`config.mk`:
```
export PLATFORM = ihp-sg13g2
export DESIGN_NAME = mem_bank_arbiter_flat
export DESIGN_NICKNAME = d
export VERILOG_FILES = /design/src/rtl/mem_bank_arbiter_if.sv /design/src/rtl/mem_bank_arbiter.sv /design/src/flat_wrapper.sv
export SDC_FILE = /design/constraint.sdc
export NUM_CORES = 1
export LEC_CHECK = 0
export BUFFER_PORTS_ARGS = -buffer_cell sg13g2_buf_2
export CAP_MARGIN = 20
export CORE_UTILIZATION = 40
export DETAILED_ROUTE_END_ITERATION = 6
export PLACE_DENSITY_LB_ADDON = 0.12
export SETUP_SLACK_MARGIN = 0.2
export SYNTH_ARGS = -nofsm -noshare
export SYNTH_HDL_FRONTEND = slang
export SYNTH_SLANG_ARGS = --single-unit
export TNS_END_PERCENT = 20
```
`constraint.sdc`:
```
create_clock -name clk -period 1.5 [get_ports clk]
set_input_delay 0.15 -clock clk [delete_from_list [all_inputs] [get_ports clk]]
set_output_delay 0.15 -clock clk [all_outputs]
set_load 0.03 [all_outputs]
```
`src/rtl/mem_bank_arbiter_if.sv`:
```
// rtl/mem_bank_arbiter_if.sv - requester and memBank signal bundle for the bank arbiter
interface mem_bank_arbiter_if #(
  parameter int NUM_REQ    = 4,
  parameter int ADDR_W     = 30,
  parameter int DATA_W     = 8,
  parameter int BURST_BITS = 2
);
  logic [NUM_REQ-1:0]            req_valid;
  logic [NUM_REQ-1:0]            req_wr;
  logic [NUM_REQ*ADDR_W-1:0]     req_addr;
  logic [NUM_REQ*DATA_W-1:0]     req_wdata;
  logic [NUM_REQ*BURST_BITS-1:0] req_burst;
  logic [NUM_REQ-1:0]            req_grant;
  logic [NUM_REQ-1:0]            beat_ack;
  logic [NUM_REQ-1:0]            req_done;
  logic [DATA_W-1:0]             rsp_data;
  logic                          err;
  logic                          bank_req;
  logic                          bank_wr;
  logic [ADDR_W-1:0]             bank_addr;
  logic [DATA_W-1:0]             bank_wdata;
  logic                          bank_busy;
  logic [DATA_W-1:0]             bank_rdata;

  // Arbiter side: consumes requests and bank status, drives grants and the bank port.
  modport master (
    input  req_valid, req_wr, req_addr, req_wdata, req_burst, bank_busy, bank_rdata,
    output req_grant, beat_ack, req_done, rsp_data, err,
    output bank_req, bank_wr, bank_addr, bank_wdata
  );

  // Requester/bank side.
  modport slave (
    output req_valid, req_wr, req_addr, req_wdata, req_burst, bank_busy, bank_rdata,
    input  req_grant, beat_ack, req_done, rsp_data, err,
    input  bank_req, bank_wr, bank_addr, bank_wdata
  );
endinterface

```
`src/rtl/mem_bank_arbiter.sv`:
```
// rtl/mem_bank_arbiter.sv - round-robin burst arbiter in front of a single-byte memBank port
module mem_bank_arbiter #(
  parameter int NUM_REQ    = 4,
  parameter int ADDR_W     = 30,
  parameter int DATA_W     = 8,
  parameter int BURST_BITS = 2,
  parameter int TIMEOUT    = 64
) (
  input  logic               clk,
  input  logic               reset,
  mem_bank_arbiter_if.master bus
);
  localparam int IDX_W  = (NUM_REQ > 1) ? $clog2(NUM_REQ) : 1;
  localparam int BEAT_W = BURST_BITS + 1;
  localparam int CNT_W  = $clog2(TIMEOUT + 1);

  typedef enum logic [2:0] {IDLE, ISSUE, WAIT_BUSY, WAIT_DONE, GAP} state_t;

  state_t                state, state_nxt;
  logic [IDX_W-1:0]      ptr, gidx, pick, cand;
  logic                  pick_ok;
  logic [NUM_REQ-1:0]    grant;
  logic                  wr_q;
  logic [ADDR_W-1:0]     addr_q;
  logic [DATA_W-1:0]     wdata_q, rsp_q;
  logic [BEAT_W-1:0]     beats_q;
  logic [CNT_W-1:0]      cnt_q;
  logic                  timed_out;
  logic                  bank_req_c, err_c;
  logic [NUM_REQ-1:0]    beat_ack_c, req_done_c;

  logic [ADDR_W-1:0]     addr_arr  [NUM_REQ];
  logic [DATA_W-1:0]     wdata_arr [NUM_REQ];
  logic [BURST_BITS-1:0] burst_arr [NUM_REQ];

  for (genvar i = 0; i < NUM_REQ; i++) begin : g_unpack
    assign addr_arr[i]  = bus.req_addr[i*ADDR_W +: ADDR_W];
    assign wdata_arr[i] = bus.req_wdata[i*DATA_W +: DATA_W];
    assign burst_arr[i] = bus.req_burst[i*BURST_BITS +: BURST_BITS];
  end

  assign timed_out = ((state == WAIT_BUSY) || (state == WAIT_DONE)) && (cnt_q == CNT_W'(TIMEOUT));

  // Round-robin pick: the first requester after ptr wins; scanning far-to-near lets the nearest overwrite.
  always_comb begin
    pick_ok = 1'b0;
    pick    = '0;
    cand    = '0;
    for (int k = NUM_REQ; k >= 1; k--) begin
      cand = IDX_W'((int'(ptr) + k) % NUM_REQ);
      if (bus.req_valid[cand]) begin
        pick_ok = 1'b1;
        pick    = cand;
      end
    end
  end

  // State register.
  always_ff @(posedge clk or posedge reset) begin
    if (reset) state <= IDLE;
    else       state <= state_nxt;
  end

  // Next-state and the single-cycle pulse outputs.
  always_comb begin
    state_nxt  = state;
    bank_req_c = 1'b0;
    err_c      = 1'b0;
    beat_ack_c = '0;
    req_done_c = '0;
    case (state)
      IDLE: if (pick_ok) state_nxt = ISSUE;
      ISSUE: begin
        bank_req_c = 1'b1;
        state_nxt  = WAIT_BUSY;
      end
      WAIT_BUSY: begin
        if (timed_out) begin
          err_c      = 1'b1;
          req_done_c = grant;
          state_nxt  = IDLE;
        end else if (bus.bank_busy) begin
          state_nxt = WAIT_DONE;
        end
      end
      WAIT_DONE: begin
        if (timed_out) begin
          err_c      = 1'b1;
          req_done_c = grant;
          state_nxt  = IDLE;
        end else if (!bus.bank_busy) begin
          state_nxt = GAP;
        end
      end
      GAP: begin
        beat_ack_c = grant;
        if (beats_q == '0) begin
          req_done_c = grant;
          state_nxt  = IDLE;
        end else begin
          state_nxt = ISSUE;
        end
      end
      default: state_nxt = IDLE;
    endcase
  end

  // Transaction datapath: latch on grant, advance per beat, release grant on done or abort.
  always_ff @(posedge clk or posedge reset) begin
    if (reset) begin
      ptr     <= IDX_W'(NUM_REQ - 1);
      gidx    <= '0;
      grant   <= '0;
      wr_q    <= 1'b0;
      addr_q  <= '0;
      wdata_q <= '0;
      rsp_q   <= '0;
      beats_q <= '0;
      cnt_q   <= '0;
    end else begin
      case (state)
        IDLE: begin
          if (pick_ok) begin
            gidx    <= pick;
            grant   <= NUM_REQ'(1) << pick;
            wr_q    <= bus.req_wr[pick];
            addr_q  <= addr_arr[pick];
            wdata_q <= wdata_arr[pick];
            beats_q <= BEAT_W'(burst_arr[pick]) + BEAT_W'(1);
          end
        end
        ISSUE: cnt_q <= CNT_W'(1);
        WAIT_BUSY: begin
          if (timed_out) begin
            grant <= '0;
            ptr   <= gidx;
          end else if (bus.bank_busy) begin
            cnt_q <= CNT_W'(1);
          end else begin
            cnt_q <= cnt_q + CNT_W'(1);
          end
        end
        WAIT_DONE: begin
          if (timed_out) begin
            grant <= '0;
            ptr   <= gidx;
          end else if (!bus.bank_busy) begin
            if (!wr_q) rsp_q <= bus.bank_rdata;
            beats_q <= beats_q - BEAT_W'(1);
            addr_q  <= addr_q + ADDR_W'(1);
          end else begin
            cnt_q <= cnt_q + CNT_W'(1);
          end
        end
        GAP: begin
          if (beats_q == '0) begin
            grant <= '0;
            ptr   <= gidx;
          end else begin
            wdata_q <= wdata_arr[gidx];
          end
        end
        default: ;
      endcase
    end
  end

  assign bus.req_grant  = grant;
  assign bus.beat_ack   = beat_ack_c;
  assign bus.req_done   = req_done_c;
  assign bus.rsp_data   = rsp_q;
  assign bus.err        = err_c;
  assign bus.bank_req   = bank_req_c;
  assign bus.bank_wr    = wr_q;
  assign bus.bank_addr  = addr_q;
  assign bus.bank_wdata = wdata_q;
endmodule

```
`src/flat_wrapper.sv`:
```
// flat-port wrapper written by rule: the top's interface ports become plain ports
module mem_bank_arbiter_flat 
#(
  parameter int NUM_REQ    = 4,
  parameter int ADDR_W     = 30,
  parameter int DATA_W     = 8,
  parameter int BURST_BITS = 2,
  parameter int TIMEOUT    = 64
)
  (clk, reset, bus_req_valid, bus_req_wr, bus_req_addr, bus_req_wdata, bus_req_burst, bus_bank_busy, bus_bank_rdata, bus_req_grant, bus_beat_ack, bus_req_done, bus_rsp_data, bus_err, bus_bank_req, bus_bank_wr, bus_bank_addr, bus_bank_wdata);
  mem_bank_arbiter_if #(.NUM_REQ(NUM_REQ), .ADDR_W(ADDR_W), .DATA_W(DATA_W), .BURST_BITS(BURST_BITS)) bus_i ();
  input  logic clk;
  input  logic reset;
  input wire logic [$bits(bus_i.req_valid)-1:0] bus_req_valid;
  input wire logic [$bits(bus_i.req_wr)-1:0] bus_req_wr;
  input wire logic [$bits(bus_i.req_addr)-1:0] bus_req_addr;
  input wire logic [$bits(bus_i.req_wdata)-1:0] bus_req_wdata;
  input wire logic [$bits(bus_i.req_burst)-1:0] bus_req_burst;
  input wire logic [$bits(bus_i.bank_busy)-1:0] bus_bank_busy;
  input wire logic [$bits(bus_i.bank_rdata)-1:0] bus_bank_rdata;
  output wire logic [$bits(bus_i.req_grant)-1:0] bus_req_grant;
  output wire logic [$bits(bus_i.beat_ack)-1:0] bus_beat_ack;
  output wire logic [$bits(bus_i.req_done)-1:0] bus_req_done;
  output wire logic [$bits(bus_i.rsp_data)-1:0] bus_rsp_data;
  output wire logic [$bits(bus_i.err)-1:0] bus_err;
  output wire logic [$bits(bus_i.bank_req)-1:0] bus_bank_req;
  output wire logic [$bits(bus_i.bank_wr)-1:0] bus_bank_wr;
  output wire logic [$bits(bus_i.bank_addr)-1:0] bus_bank_addr;
  output wire logic [$bits(bus_i.bank_wdata)-1:0] bus_bank_wdata;
  assign bus_i.req_valid = bus_req_valid;
  assign bus_i.req_wr = bus_req_wr;
  assign bus_i.req_addr = bus_req_addr;
  assign bus_i.req_wdata = bus_req_wdata;
  assign bus_i.req_burst = bus_req_burst;
  assign bus_i.bank_busy = bus_bank_busy;
  assign bus_i.bank_rdata = bus_bank_rdata;
  assign bus_req_grant = bus_i.req_grant;
  assign bus_beat_ack = bus_i.beat_ack;
  assign bus_req_done = bus_i.req_done;
  assign bus_rsp_data = bus_i.rsp_data;
  assign bus_err = bus_i.err;
  assign bus_bank_req = bus_i.bank_req;
  assign bus_bank_wr = bus_i.bank_wr;
  assign bus_bank_addr = bus_i.bank_addr;
  assign bus_bank_wdata = bus_i.bank_wdata;
  mem_bank_arbiter #(.NUM_REQ(NUM_REQ), .ADDR_W(ADDR_W), .DATA_W(DATA_W), .BURST_BITS(BURST_BITS), .TIMEOUT(TIMEOUT)) u_core (.clk(clk), .reset(reset), .bus(bus_i));
endmodule
```
`ihp-sg13g2_excerpts/config.mk`:
```
# Some lines of ihp-sg13g2/config.mk
# A value set with ?= is a default, which the design's own settings replace.
export DONT_USE_CELLS += \
sg13g2_lgcp_1 \
sg13g2_sighold \
sg13g2_slgcp_1 \
sg13g2_dfrbp_2
export IO_PLACER_V ?= Metal2
export IO_PLACER_H ?= Metal3
export MIN_ROUTING_LAYER    ?= Metal2
export MAX_ROUTING_LAYER    ?= Metal5
```
`ihp-sg13g2_excerpts/tech.lef`:
```
# Some lines of ihp-sg13g2/lef/sg13g2_tech.lef
LAYER Metal2
  TYPE ROUTING ;
  DIRECTION VERTICAL ;
  PITCH 0.48 ;
  WIDTH 0.20 ;
END Metal2
LAYER Metal3
  TYPE ROUTING ;
  DIRECTION HORIZONTAL ;
  PITCH 0.42 ;
  WIDTH 0.20 ;
END Metal3
LAYER Metal4
  TYPE ROUTING ;
  DIRECTION VERTICAL ;
  PITCH 0.48 ;
  WIDTH 0.20 ;
END Metal4
LAYER Metal5
  TYPE ROUTING ;
  DIRECTION HORIZONTAL ;
  PITCH 0.42 ;
  WIDTH 0.20 ;
END Metal5
# Some lines of ihp-sg13g2/lef/sg13g2_stdcell.lef
SITE CoreSite
  CLASS CORE ;
  SIZE 0.48 BY 3.78 ;
END CoreSite
```
`ihp-sg13g2_excerpts/setRC.tcl`:
```
# Some lines of ihp-sg13g2/setRC.tcl
# Resistance in kohm and capacitance in pF, per um of wire. Final timing uses extracted values instead.
set_layer_rc -layer Metal2 -resistance 2.53519E-03 -capacitance 1.69121E-04
set_layer_rc -layer Metal3 -resistance 1.54329E-03 -capacitance 1.82832E-04
set_layer_rc -layer Metal4 -resistance 6.31424E-04 -capacitance 1.66454E-04
set_layer_rc -layer Metal5 -resistance 6.84051E-04 -capacitance 8.57431E-05
set_wire_rc -signal -resistance 2.07259E-03 -capacitance 1.73072E-04
set_wire_rc -clock -resistance 2.48603E-03 -capacitance 1.44812E-04
```
`ihp-sg13g2_excerpts/cells.lib`:
```
/* An excerpt, not the whole library; the values are those that the flow read. It holds, for a
   selection of cell families, the type with the most instances after synthesis (run 1). It also
   covers part of the worst setup path after synthesis (run 1). Some of that path's arcs have their
   delay table, with only the index points near the path's slews and loads. Of an arc's conditions,
   only those that set its delay on the path are kept. Further tables are examples, with their first
   few index points only. Everything else is left out. */
/* ihp-sg13g2/lib/sg13g2_stdcell_typ_1p20V_25C.lib */
library (sg13g2_stdcell_typ_1p20V_25C) {
  delay_model : table_lookup;
  capacitive_load_unit (1,pf);
  leakage_power_unit : "1pW";
  time_unit : "1ns";
  voltage_unit : "1V";
  nom_temperature : 25;
  nom_voltage : 1.2;
  operating_conditions (sg13g2_stdcell_typ_1p20V_25C) {
    process : 1;
    temperature : 25;
    voltage : 1.2;
  }
  power_lut_template (POWER_7x7ds1) {
    variable_1 : input_transition_time;
    variable_2 : total_output_net_capacitance;
  }
  lu_table_template (TIMING_DELAY_7x7ds1) {
    variable_1 : input_net_transition;
    variable_2 : total_output_net_capacitance;
  }
  power_lut_template (passive_POWER_7x1ds1) {
    variable_1 : input_transition_time;
  }
  cell (sg13g2_buf_4) {
    area : 14.5152;
    pin (X) {
      direction : "output";
      function : "A";
      timing () {
        related_pin : "A";
        timing_sense : positive_unate;
        timing_type : combinational;
        cell_fall (TIMING_DELAY_7x7ds1) {
          index_1 ("0.0966, 0.174");
          index_2 ("0.001, 0.0936");
          values ( \
            "0.0998451, 0.165055", \
            "0.124525, 0.191821" \
          );
        }
      }
    }
    pin (A) {
      direction : "input";
      capacitance : 0.00370215;
    }
  }
  cell (sg13g2_dfrbpq_1) {
    area : 48.9888;
    cell_leakage_power : 510.516;
    pin (Q) {
      direction : "output";
      function : "IQ";
      timing () {
        related_pin : "CLK";
        timing_sense : non_unate;
        timing_type : rising_edge;
        cell_rise (TIMING_DELAY_7x7ds1) {
          index_1 ("0.0186, 0.0966, 0.174");
          index_2 ("0.0234, 0.039");
          values ( \
            "0.221556, 0.264872", \
            "0.259702, 0.303134", \
            "0.28525, 0.328671" \
          );
        }
      }
    }
    pin (CLK) {
      direction : "input";
      capacitance : 0.00276968;
      internal_power () {
        rise_power (passive_POWER_7x1ds1) {
          index_1 ("0.0186, 0.0966, 0.174");
          values ( \
            "0.0110468, 0.0106605, 0.0106869" \
          );
        }
      }
    }
    pin (D) {
      direction : "input";
      capacitance : 0.00141962;
    }
    pin (RESET_B) {
      direction : "input";
      capacitance : 0.00508666;
    }
    ff (IQ,IQN) {
      clear : "RESET_B'";
      clocked_on : "CLK";
      next_state : "D";
    }
  }
  cell (sg13g2_mux2_1) {
    area : 18.144;
    cell_leakage_power : 246.339;
    pin (X) {
      direction : "output";
      function : "(!S*A0)+(S*A1)";
      timing () {
        related_pin : "S";
        timing_sense : negative_unate;
        timing_type : combinational;
        when : "(A0 * !A1)";
        cell_fall (TIMING_DELAY_7x7ds1) {
          index_1 ("0.0186, 0.0966, 0.174");
          index_2 ("0.001, 0.0234");
          values ( \
            "0.138607, 0.204684", \
            "0.171992, 0.237997", \
            "0.193266, 0.259153" \
          );
        }
      }
      internal_power () {
        related_pin : "S";
        rise_power (POWER_7x7ds1) {
          index_1 ("0.0186, 0.0966");
          index_2 ("0.001, 0.0234");
          values ( \
            "0.00907677, 0.00945737", \
            "0.00898543, 0.00934673" \
          );
        }
      }
    }
    pin (A0) {
      direction : "input";
      capacitance : 0.00278055;
    }
    pin (A1) {
      direction : "input";
      capacitance : 0.00288461;
    }
    pin (S) {
      direction : "input";
      capacitance : 0.00505031;
    }
  }
  cell (sg13g2_nand3_1) {
    area : 9.072;
    pin (Y) {
      direction : "output";
      function : "!(A*B*C)";
      timing () {
        related_pin : "C";
        timing_sense : negative_unate;
        timing_type : combinational;
        cell_rise (TIMING_DELAY_7x7ds1) {
          index_1 ("0.0186, 0.0966, 0.174");
          index_2 ("0.001, 0.0234");
          values ( \
            "0.0313866, 0.0958941", \
            "0.0617536, 0.139592", \
            "0.0792797, 0.175198" \
          );
        }
      }
    }
    pin (A) {
      direction : "input";
      capacitance : 0.00287977;
    }
    pin (B) {
      direction : "input";
      capacitance : 0.00300949;
    }
    pin (C) {
      direction : "input";
      capacitance : 0.00297917;
    }
  }
  cell (sg13g2_nor2_1) {
    area : 7.2576;
    cell_leakage_power : 82.9235;
    pin (Y) {
      direction : "output";
      function : "!(A+B)";
    }
    pin (A) {
      direction : "input";
      capacitance : 0.00304068;
    }
    pin (B) {
      direction : "input";
      capacitance : 0.00291906;
    }
  }
  cell (sg13g2_nor4_2) {
    area : 21.7728;
    pin (Y) {
      direction : "output";
      function : "!(A+B+C+D)";
      timing () {
        related_pin : "B";
        timing_sense : negative_unate;
        timing_type : combinational;
        cell_rise (TIMING_DELAY_7x7ds1) {
          index_1 ("0.0186, 0.0966, 0.174");
          index_2 ("0.001, 0.0468");
          values ( \
            "0.106402, 0.381209", \
            "0.131772, 0.407908", \
            "0.148284, 0.429142" \
          );
        }
      }
    }
    pin (A) {
      direction : "input";
      capacitance : 0.00575888;
    }
    pin (B) {
      direction : "input";
      capacitance : 0.00571716;
    }
    pin (C) {
      direction : "input";
      capacitance : 0.00567206;
    }
    pin (D) {
      direction : "input";
      capacitance : 0.00553397;
    }
  }
}
```
# Word level (Yosys, flattened, before mapping)
# Cells that the tools add are included.
[classes] n_addsub=8 n_lt_le_gt_ge=7 eq_ne=15 n_shift=1 muxes=67 n_bitwise=5 n_reduce_logical=18
[ops] op="30-bit two-way mux" n=5
[ops] op="30-bit binary-select mux with 2-bit select" n=1
[ops] op="30-bit one-hot mux with 2 select lines" n=1
[ops] op="8-bit two-way mux" n=6
[ops] op="8-bit binary-select mux with 2-bit select" n=2
[ops] op="30-bit by 1-bit adder with 30-bit output, second input constant" n=1
[ops] op="7-bit two-way mux" n=4
[ops] op="3-bit two-way mux" n=8
[ops] op="4-bit two-way mux" n=6
[ops] op="7-bit one-hot mux with 3 select lines" n=1
[ops] op="2-bit two-way mux" n=8
[ops] op="8-bit one-hot mux with 2 select lines" n=1
[ops] op="4-bit AND reduction" n=4
[ops] op="2-bit by 3-bit less-than comparator with 1-bit output, second input constant" n=5
[ops] op="3-bit one-hot mux with 5 select lines" n=1
[ops] op="1-bit two-way mux" n=13
[ops] op="4-bit one-hot mux with 3 select lines" n=1
[ops] op="1-bit binary-select mux with 2-bit select" n=5
[ops] op="2-bit != test, second input constant" n=5
[ops] op="3-bit AND reduction" n=3
[ops] op="4-bit one-hot mux with 2 select lines" n=1
[ops] op="7-bit by 1-bit adder with 7-bit output, second input constant" n=1
[ops] op="7-bit equality test, second input constant" n=1
[ops] op="3-bit by 2-bit equality test with 1-bit output, second input constant" n=2
[ops] op="22 further kinds" n=35
[word_totals] regBits=68 input_bits=179 output_inout_bits=61

# Logic depth before layout (Yosys ltp)
# Gate-level depths: netlist (run 1).
[depth] word_depth=14 depth_mapped=11 mapped_depth_nobuf=7

# Worst setup path after synthesis (run 1)
# OpenSTA, ideal clock, no wires.
[synth_timing] path_type="flip-flop to flip-flop" start="reg u_core.addr_q[0] (netlist: u_core.bus.bank_addr[0])" end="reg u_core.addr_q[29] (netlist: u_core.bus.bank_addr[29])" setup_ns=0.120 arrival_time_ns=1.382 required_ns=1.380 slack_ns=-0.002 stages_incl_launch_ff=10 path_buffers=3 period_less_slack_ns=1.502 path_cell_list="dfrbpq_1 buf_8 nand4_1 buf_4 nor4_2 nand4_1 buf_4 nor4_2 mux2_1 nand3_1"
[synth_via] elab_chain_len=4
[synth_rtl] item="start, declared" line_no="mem_bank_arbiter.sv:24" rtl="logic [ADDR_W-1:0] addr_q;"
[synth_rtl] item="start signal, assigned" line_no="mem_bank_arbiter.sv:127" rtl="addr_q <= addr_arr[pick];"
[synth_rtl] item="start signal, assigned" line_no="mem_bank_arbiter.sv:150" rtl="addr_q <= addr_q + ADDR_W'(1);"
[synth_rtl] item="30-bit by 1-bit adder with 30-bit output" line_no="mem_bank_arbiter.sv:150"
[synth_rtl] item="30-bit two-way mux" line_no="mem_bank_arbiter.sv:147" rtl="end else if (!bus.bank_busy) begin"
[synth_rtl] item="30-bit two-way mux" line_no="mem_bank_arbiter.sv:144" rtl="if (timed_out) begin"
[synth_rtl] item="30-bit one-hot mux with 2 select lines" line_no="mem_bank_arbiter.sv:121" rtl="case (state)"
# No other way between the ends. The select of a mux whose other input is x is not followed.
# A chain may end at the register's enable or synchronous reset.

# Final worst setup path (run 1)
[layout_timing] start="reg u_core.addr_q[3] (netlist: u_core.bus.bank_addr[3])" end="reg u_core.addr_q[28] (netlist: u_core.bus.bank_addr[28])"
# The elaborated chain is that of the path after synthesis.

# Cells and area after synthesis (run 1), for the excerpt's cell types
[synth_cell_usage] cell="mux2_1" n=91 total_area_um2=1651.1
[synth_cell_usage] cell="dfrbpq_1" n=68 total_area_um2=3331.2
[synth_cell_usage] cell="nor2_1" n=66 total_area_um2=479.0
[synth_cell_usage] cell="nand3_1" n=19 total_area_um2=172.4
[synth_cell_usage] cell="buf_4" n=6 total_area_um2=87.1
[synth_cell_usage] cell="nor4_2" n=5 total_area_um2=108.9
[synth_cell_usage] cell="other types (30)" n=335 total_area_um2=3460.7
[synth_cell_usage] cell="all cells" n=590 total_area_um2=9290.4

# Cell delays on the worst setup path before layout (run 1)
# OpenSTA, ideal clock, no wires.
[synth_path_start] path_type="flip-flop to flip-flop" launch_clock_arrival_ns=0.0000
[synth_arcs] cell="dfrbpq_1" arc="CLK -> Q" edge_in_out="rise -> rise" input_transition_ns=0.0000 output_load_pF=0.0387 arc_delay_ns=0.2549 out_arrival_ns=0.2549
[synth_arcs] cell="buf_8" arc="A -> X" edge_in_out="rise -> rise" input_transition_ns=0.1644 output_load_pF=0.0227 arc_delay_ns=0.1240 out_arrival_ns=0.3790
[synth_arcs] cell="nand4_1" arc="A -> Y" edge_in_out="rise -> fall" input_transition_ns=0.0317 output_load_pF=0.0036 arc_delay_ns=0.0820 out_arrival_ns=0.4610
[synth_arcs] cell="buf_4" arc="A -> X" edge_in_out="fall -> fall" input_transition_ns=0.0991 output_load_pF=0.0176 arc_delay_ns=0.1124 out_arrival_ns=0.5734
[synth_arcs] cell="nor4_2" arc="B -> Y" edge_in_out="fall -> rise" input_transition_ns=0.0311 output_load_pF=0.0156 arc_delay_ns=0.1980 out_arrival_ns=0.7714
[synth_arcs] cell="nand4_1" arc="C -> Y" edge_in_out="rise -> fall" input_transition_ns=0.1982 output_load_pF=0.0036 arc_delay_ns=0.1489 out_arrival_ns=0.9202
[synth_arcs] cell="buf_4" arc="A -> X" edge_in_out="fall -> fall" input_transition_ns=0.1031 output_load_pF=0.0254 arc_delay_ns=0.1191 out_arrival_ns=1.0394
[synth_arcs] cell="nor4_2" arc="C -> Y" edge_in_out="fall -> rise" input_transition_ns=0.0367 output_load_pF=0.0051 arc_delay_ns=0.1216 out_arrival_ns=1.1610
[synth_arcs] cell="mux2_1" arc="S -> X" edge_in_out="rise -> fall" input_transition_ns=0.1139 output_load_pF=0.0029 arc_delay_ns=0.1822 out_arrival_ns=1.3432
[synth_arcs] cell="nand3_1" arc="C -> Y" edge_in_out="fall -> rise" input_transition_ns=0.0354 output_load_pF=0.0014 arc_delay_ns=0.0392 out_arrival_ns=1.3824
[synth_capture] arrival_time_ns=1.3824 required_ns=1.3800 slack_ns=-0.0023

==> results of run 1 <==
cell usage in the layout (no fill, tap or decap), drive strengths merged, types with 10 or more instances in the layout:
| master | Yosys | final |
|---|---|---|
| buf | 45 | 381 |
| mux2 | 93 | 93 |
| nor2 | 69 | 69 |
| dfrbpq | 68 | 68 |
| o21ai | 43 | 43 |
| a21oi | 40 | 40 |
| inv | 26 | 38 |
| a22oi | 31 | 31 |
| nor3 | 28 | 28 |
| nand2 | 26 | 26 |
| nand3 | 19 | 19 |
| and2 | 19 | 19 |
| nor4 | 13 | 13 |
| nand2b | 10 | 10 |
| a21o | 10 | 10 |
worst max-delay path, cell delays in order, from the launching register on:
cell	delay (ns)
dfrbpq_1	0.19
nand4_1	0.15
buf_1	0.11
nor4_2	0.18
nand4_1	0.13
buf_2	0.15
or3_2	0.19
nand3b_1	0.11
nand4_1	0.06
area by class of cell:
type | instances | area (µm²)
fillers | 1219 | 9020
multi-input cells | 451 | 5450
repair buffers | 364 | 3570
flip-flops and latches | 68 | 3360
clock buffers | 17 | 749
inverters | 26 | 149
clock inverters | 12 | 65.3
repair_timing:
item / in CTS / in global routing
pin swaps: 23 / 16
hold buffers: 0 / 0
resized for setup: 57 / 26
gates cloned: 0 / 0
hold endpoints to repair: 0 / 0
setup buffers: 19 / 14
endpoints found under the setup margin: 61 / 62
cell families (layout without fill, tap and decap cells):
logic type / after synthesis / after routing / share of synthesized area [%]
AND/OR/NAND/NOR: 218 / 218 / 21.4
AO/OA/AOI/OAI: 128 / 128 / 13.8
buffers and inverters: 71 / 419 / 6.58
multiplexers: 102 / 102 / 21.9
XOR/XNOR: 3 / 3 / 0.469
flip-flops: 68 / 68 / 35.9
metal layers:
metal / part of all wire [%] / vias to the layer above
Metal5: 0 / -
Metal4: 3.4 / 0
Metal3: 43 / 109
Metal2: 53 / 2535
Metal1: - / 2882
power by group:
| part | internal [W] | switching (W) |
|---|---|---|
| registers | 0.00362 | 0.000434 |
| clock network | 0.00162 | 0.000675 |
| logic | 0.00263 | 0.00286 |
| total | 0.00786 | 0.00397 |
per-stage QoR:
step                      cells  utilization, %  TNS (ns)
final                       938            59.7         0
after global routing        938            59.7         0
after CTS                   924            58.4         0
after detailed placement    876            53.0   -0.0405
after global placement      874            53.0         0
after floorplan             590               -  -0.00234
worst max-delay path by stage:
| stage | cells past startpoint | endpoint | slack, ns | from |
|---|---|---|---|---|
| 6_report | 8 | u_core.bus.bank_addr[28] | 0.11 | u_core.bus.bank_addr[3] |
| 2_1_floorplan | 9 | u_core.bus.bank_addr[29] | -0.002 | u_core.bus.bank_addr[0] |
| 4_1_cts | 6 | bus_req_done[0] | 0.14 | u_core.cnt_q[3] |
| 3_5_place_dp | 8 | u_core.beats_q[1] | -0.03 | u_core.ptr[1] |
| 5_1_grt | 8 | u_core.bus.bank_addr[28] | 0.004 | u_core.bus.bank_addr[3] |
| 3_3_place_gp | 9 | u_core.beats_q[1] | 0.001 | bus_req_valid[3] |
state kept, by name, indices dropped and copies added (netlist names):
register	count
u_core.ptr	2
u_core.state	3
u_core.bus.bank_addr	30
u_core.bus.bank_wr	1
u_core.beats_q	3
u_core.bus.req_grant	4
u_core.bus.rsp_data	8
u_core.bus.bank_wdata	8
u_core.gidx	2
u_core.cnt_q	7
==> impl_metrics.toml, run 1 <==
[timing]
rsz0062_at_grt = "true"
fin_crit_ns = 1.39
finalCritPeriodShare_pct = 92.6
drv_fanout = 1
max_slew_margin_pct = 86.8
finalHoldViolations = 0
setup_ws_ns = 0.111
holdWs_ns = 0.0520
setup_viol = 0
tightestPinTransition_ns = 0.331
skew_ns = 0.00566
fmax_mhz = 720
drv_slew = 0

[die]
tap_cells = 0
die_height_um = 187
rows = 39
core_area_um2 = 22400
chipWidth_um = 187
num_io_pins = 240
dieArea_um2 = 35100
initial_core_util_pct = 41.6

[flow_run]
maxCapViolations = 0

[critical_path]
regToRegEndpoint = "u_core.bus.bank_addr[28]"
rr_startpoint = "u_core.bus.bank_addr[3]"
r2r_cells = 8
path_class = "register to register"
crit_path_end_kind = "register"
critPathArrivalTime_ns = 1.56
cp_data_required_time_ns = 1.67
critPathMaxFanout = 7
r2r_slack_ns = 0.11
crit_path_start_kind = "register"

[power]
ir_worst_vdd_v = 0.0216
powerDensity_nw_per_um2 = 887
leakage_nw = 665
total_power_w = 0.0118

[placement]
dp_slack_ns = -0.0314
place_area_um2 = 11900
hpwl_um = 22500
io_buffers = 239
place.gp.congestion = 0.623

[status]
failed_checks = "max-fanout violations"
status = "complete, but fails checks"

[clocking]
clock_sinks = 68
htree_levels = 4
cts_buffers = 17
cts_tree = "built"
cts.clk_slew.worst_paths_ns = 0.03
clockBufferDepth = 2
clk_latency_ns = 0.29
clock-root-buffer = "buf_8"

[global_route]
grt_pass1_wl_um = 41700
grt_use_metal2_pct = 26.9
antenna_found_initial = 0
grt_usage_pct = 10.4
grt_overflow = 0
gr-max-usage-layer = "Metal2"
grt_max_degree = 17
grtUsagemetal3_pct = 15.7
gr-usage-metal4_pct = 0.126
grt_pass1_vias = 5830

[worst_hold_path]
whs_endpoint = "u_core.bus.rsp_data[3]"
min-delay-start = "bus_bank_rdata[3]"
hp-class = "primary input to register"
hold_depth = 2

[route]
wl_um = 27700
wl_per_cell_um = 29.5
vias = 5526
drc_errors = 0
route.metal3.wl_um = 12000
drtAntennaViolNets = 0
dr_wl_metal4_um = 955
drtIter0Drc = 297
via_per_inst = 5.89
dr.pass1.iters = 4
drt-metal2-wl_um = 14700

[synthesis]
yosys.area.top_type = "dfrbpq_1"
synth_area_leaders = "dfrbpq_1 (36%), mux2_1 (18%), nor2_1 (5.2%), o21ai_1 (4.2%), a21oi_1 (3.8%)"
yosysSeqAreaShare_pct = 35.9
netlist_area_um2 = 9290
synth-seq-cells = 68
synth_cells = 590
synth.distinct_cells = 36
synth_top_area_share_pct = 35.9
synth_area_per_cell_um2 = 15.7
ys_warn_count = 1
ys.flop_type = "dfrbpq_1"
syn_nets = 769
yosysMostFrequentCell = "mux2_1"
ys_top_cells_by_count = "mux2_1 (91), dfrbpq_1 (68), nor2_1 (66)"

[cells_and_area]
drive_above_1_share_pct = 37.6
design_area_um2 = 13300
fin_nets = 1107
antenna-diode-count = 0
area.growth.synth_to_final_pct = 43.6
Power figures use the tool's default switching activity.
==> run 2: changes to the inputs <==
--- a/config.mk
+++ b/config.mk
@@ -7,7 +7,9 @@
 export LEC_CHECK = 0
 export BUFFER_PORTS_ARGS = -buffer_cell sg13g2_buf_2
 export CAP_MARGIN = 20
-export CORE_UTILIZATION = 40
+export CELL_PAD_IN_SITES_DETAIL_PLACEMENT = 0
+export CELL_PAD_IN_SITES_GLOBAL_PLACEMENT = 2
+export CORE_UTILIZATION = 28
 export DETAILED_ROUTE_END_ITERATION = 6
 export PLACE_DENSITY_LB_ADDON = 0.12
 export SETUP_SLACK_MARGIN = 0.2
==> run 2 against run 1 <==
  * The flow still finishes with violations (max-fanout violations)
  * Sequential cell count did not move
  * Sequential share of layout area down 0.35 points
  * Clock skew shrank 0.00088 ns
  * First-iteration DRC count shrank 4.7%
  * Sequential power about the same
  * Power up 1.2%
  * Core utilization is 18 points lower
  * Routed wire length increased by 8.4%
  * Maximum frequency rose by 1.1%
  * Largest power group unchanged
  * Worst hold slack got worse by 0.0054 ns
==> impl_metrics.toml, run 2 (synthesized netlist as in run 1, its figures left out) <==
[placement]
io_buffers = 239
place.gp.congestion = 0.590
dp_cells = 882
hpwl_um = 24700
place_area_um2 = 11900

[global_route]
antenna_found_initial = 0
grt_pass1_wl_um = 44000
grt_max_degree = 17
grt_pass1_vias = 5885
grt_overflow = 0
grt_usage_pct = 8.31

[clocking]
clock_sinks = 68
htree_levels = 4
clock-root-buffer = "buf_8"
cts_hold_buffers = 0
cts.clk_slew.worst_paths_ns = 0.03
cts_tree = "built"
clockBufferDepth = 2
clk_latency_ns = 0.30
cts_buffers = 17

[timing]
tightestPinTransition_ns = 0.316
drv_slew = 0
setup_viol = 0
fin_setup_tns_ns = 0
max_slew_margin_pct = 87.4
rsz0062_at_grt = "true"
skew_ns = 0.00478
finalCritPeriodShare_pct = 91.7
finalHoldViolations = 0
fmax_mhz = 727
drv_fanout = 1
fin_crit_ns = 1.37

[power]
powerDensity_nw_per_um2 = 889
total_power_w = 0.0120
leakage_nw = 1260
ir_worst_vdd_v = 0.0172

[critical_path]
critPathArrivalTime_ns = 1.55
critPathSlowestCell = "nor4_2"
r2r_slack_ns = 0.13
crit_path_end_kind = "register"
cp_data_required_time_ns = 1.68
crit_buf_inv = 1
path_class = "register to register"
crit_family = "simple AND/OR/NAND/NOR gates"
slowest_delay_ns = 0.22
crit_path_start_kind = "register"
critPathMaxFanout = 4
cp_cell_sequence = "nand4_1, nor4_2, nand4_1, buf_2, nor4_2, mux2_1, nand3_1"

[cells_and_area]
largest_reg_flops = 30
final_cell_mix = "buf_2 (263), mux2_1 (91), buf_1 (88)"
num-fill-cells = 2053
antenna-diode-count = 0
fin_nets = 1120
instances_no_fill = 951
multi_input_area_um2 = 5460
area.growth.synth_to_final_pct = 45.1
final_common_cell = "buf_2"
design_area_um2 = 13500
drive_above_1_share_pct = 37.7
seqCellArea_um2 = 3350

[route]
drt-metal2-wl_um = 16100
via_per_inst = 5.82
wl_um = 30000
drc_errors = 0
dr.pass1.iters = 4
route.metal3.wl_um = 13100
dr_wl_metal4_um = 803
vias = 5539
drtIter0Drc = 283
wl_per_cell_um = 31.6
drtAntennaViolNets = 0

[die]
dieArea_um2 = 47200
tap_cells = 0
die_height_um = 217
num_io_pins = 240
initial_core_util_pct = 28.8
core_area_um2 = 32200
chipWidth_um = 217
rows = 47

[status]
status = "complete, but fails checks"
failed_checks = "max-fanout violations"

[worst_hold_path]
hp-class = "primary input to register"

[flow_run]
maxCapViolations = 0
## run 2: cell types whose count changed in the layout (fill, tap and decap cells not counted), sizes merged
| cell | change |
|---|---|
| buf | +13 |
## run 2: report_power, final
part           total, W  internal [W]  switching (W)
clock           0.00230       0.00162       0.000685
combinational   0.00563       0.00269        0.00294
sequential      0.00405       0.00361       0.000439
## run 2: routing by layer
metal | global-route usage, % | vias to the layer above | part of all wire, %
Metal1 | - | 2904 | -
Metal2 | 20.5 | 2536 | 54
Metal3 | 13.3 | 99 | 44
Metal4 | 0.167 | 0 | 2.7
Metal5 | 0 | - | 0
## run 2: final cells by class
| cell class | count | share of cell area [%] |
|---|---|---|
| Clock inverter | 12 | 0.484 |
| Inverter | 26 | 1.10 |
| Multi-Input combinational cell | 451 | 40.5 |
| Timing Repair Buffer | 377 | 27.5 |
| Clock buffer | 17 | 5.56 |
| Sequential cell | 68 | 24.8 |
## run 2: final timing paths
| path | cells past startpoint | to | start |
|---|---|---|---|
| max | 7 | u_core.bus.bank_addr[29] | u_core.bus.bank_addr[14] |
| min | 2 | u_core.bus.rsp_data[1] | bus_bank_rdata[1] |
| max reg2reg | 7 | u_core.bus.bank_addr[29] | u_core.bus.bank_addr[14] |
| min reg2reg | 1 | u_core.ptr[0] | u_core.gidx[0] |
| max in group asynchronous | 4 | u_core.bus.bank_addr[23] | reset |
| min in group asynchronous | 2 | u_core.bus.bank_addr[10] | reset |
## run 2: worst reg2reg max path, stage delays in order (launching register included)
cell and delay [ns]:
dfrbpq_2 0.19, nand4_1 0.17, nor4_2 0.22, nand4_1 0.14, buf_2 0.13, nor4_2 0.17
mux2_1 0.20, nand3_1 0.04
## run 2: through the flow
stage                     util (%)  hold slack (ns)  setup WS [ns]
final                         41.8           0.0466          0.125
after global routing          41.8           0.0132         0.0136
after CTS                     40.8           0.0199         0.0963
after detailed placement      36.9            0.296         -0.249
after global placement        36.9            0.289        -0.0497
after floorplan                  -            0.253       -0.00234
## run 2: what timing repair did
item | CTS | global route
pin swaps | 17 | 18
cloned | 0 | 0
setup buffers | 24 | 16
setup endpoints to repair | 64 | 71
gates resized for setup | 57 | 29
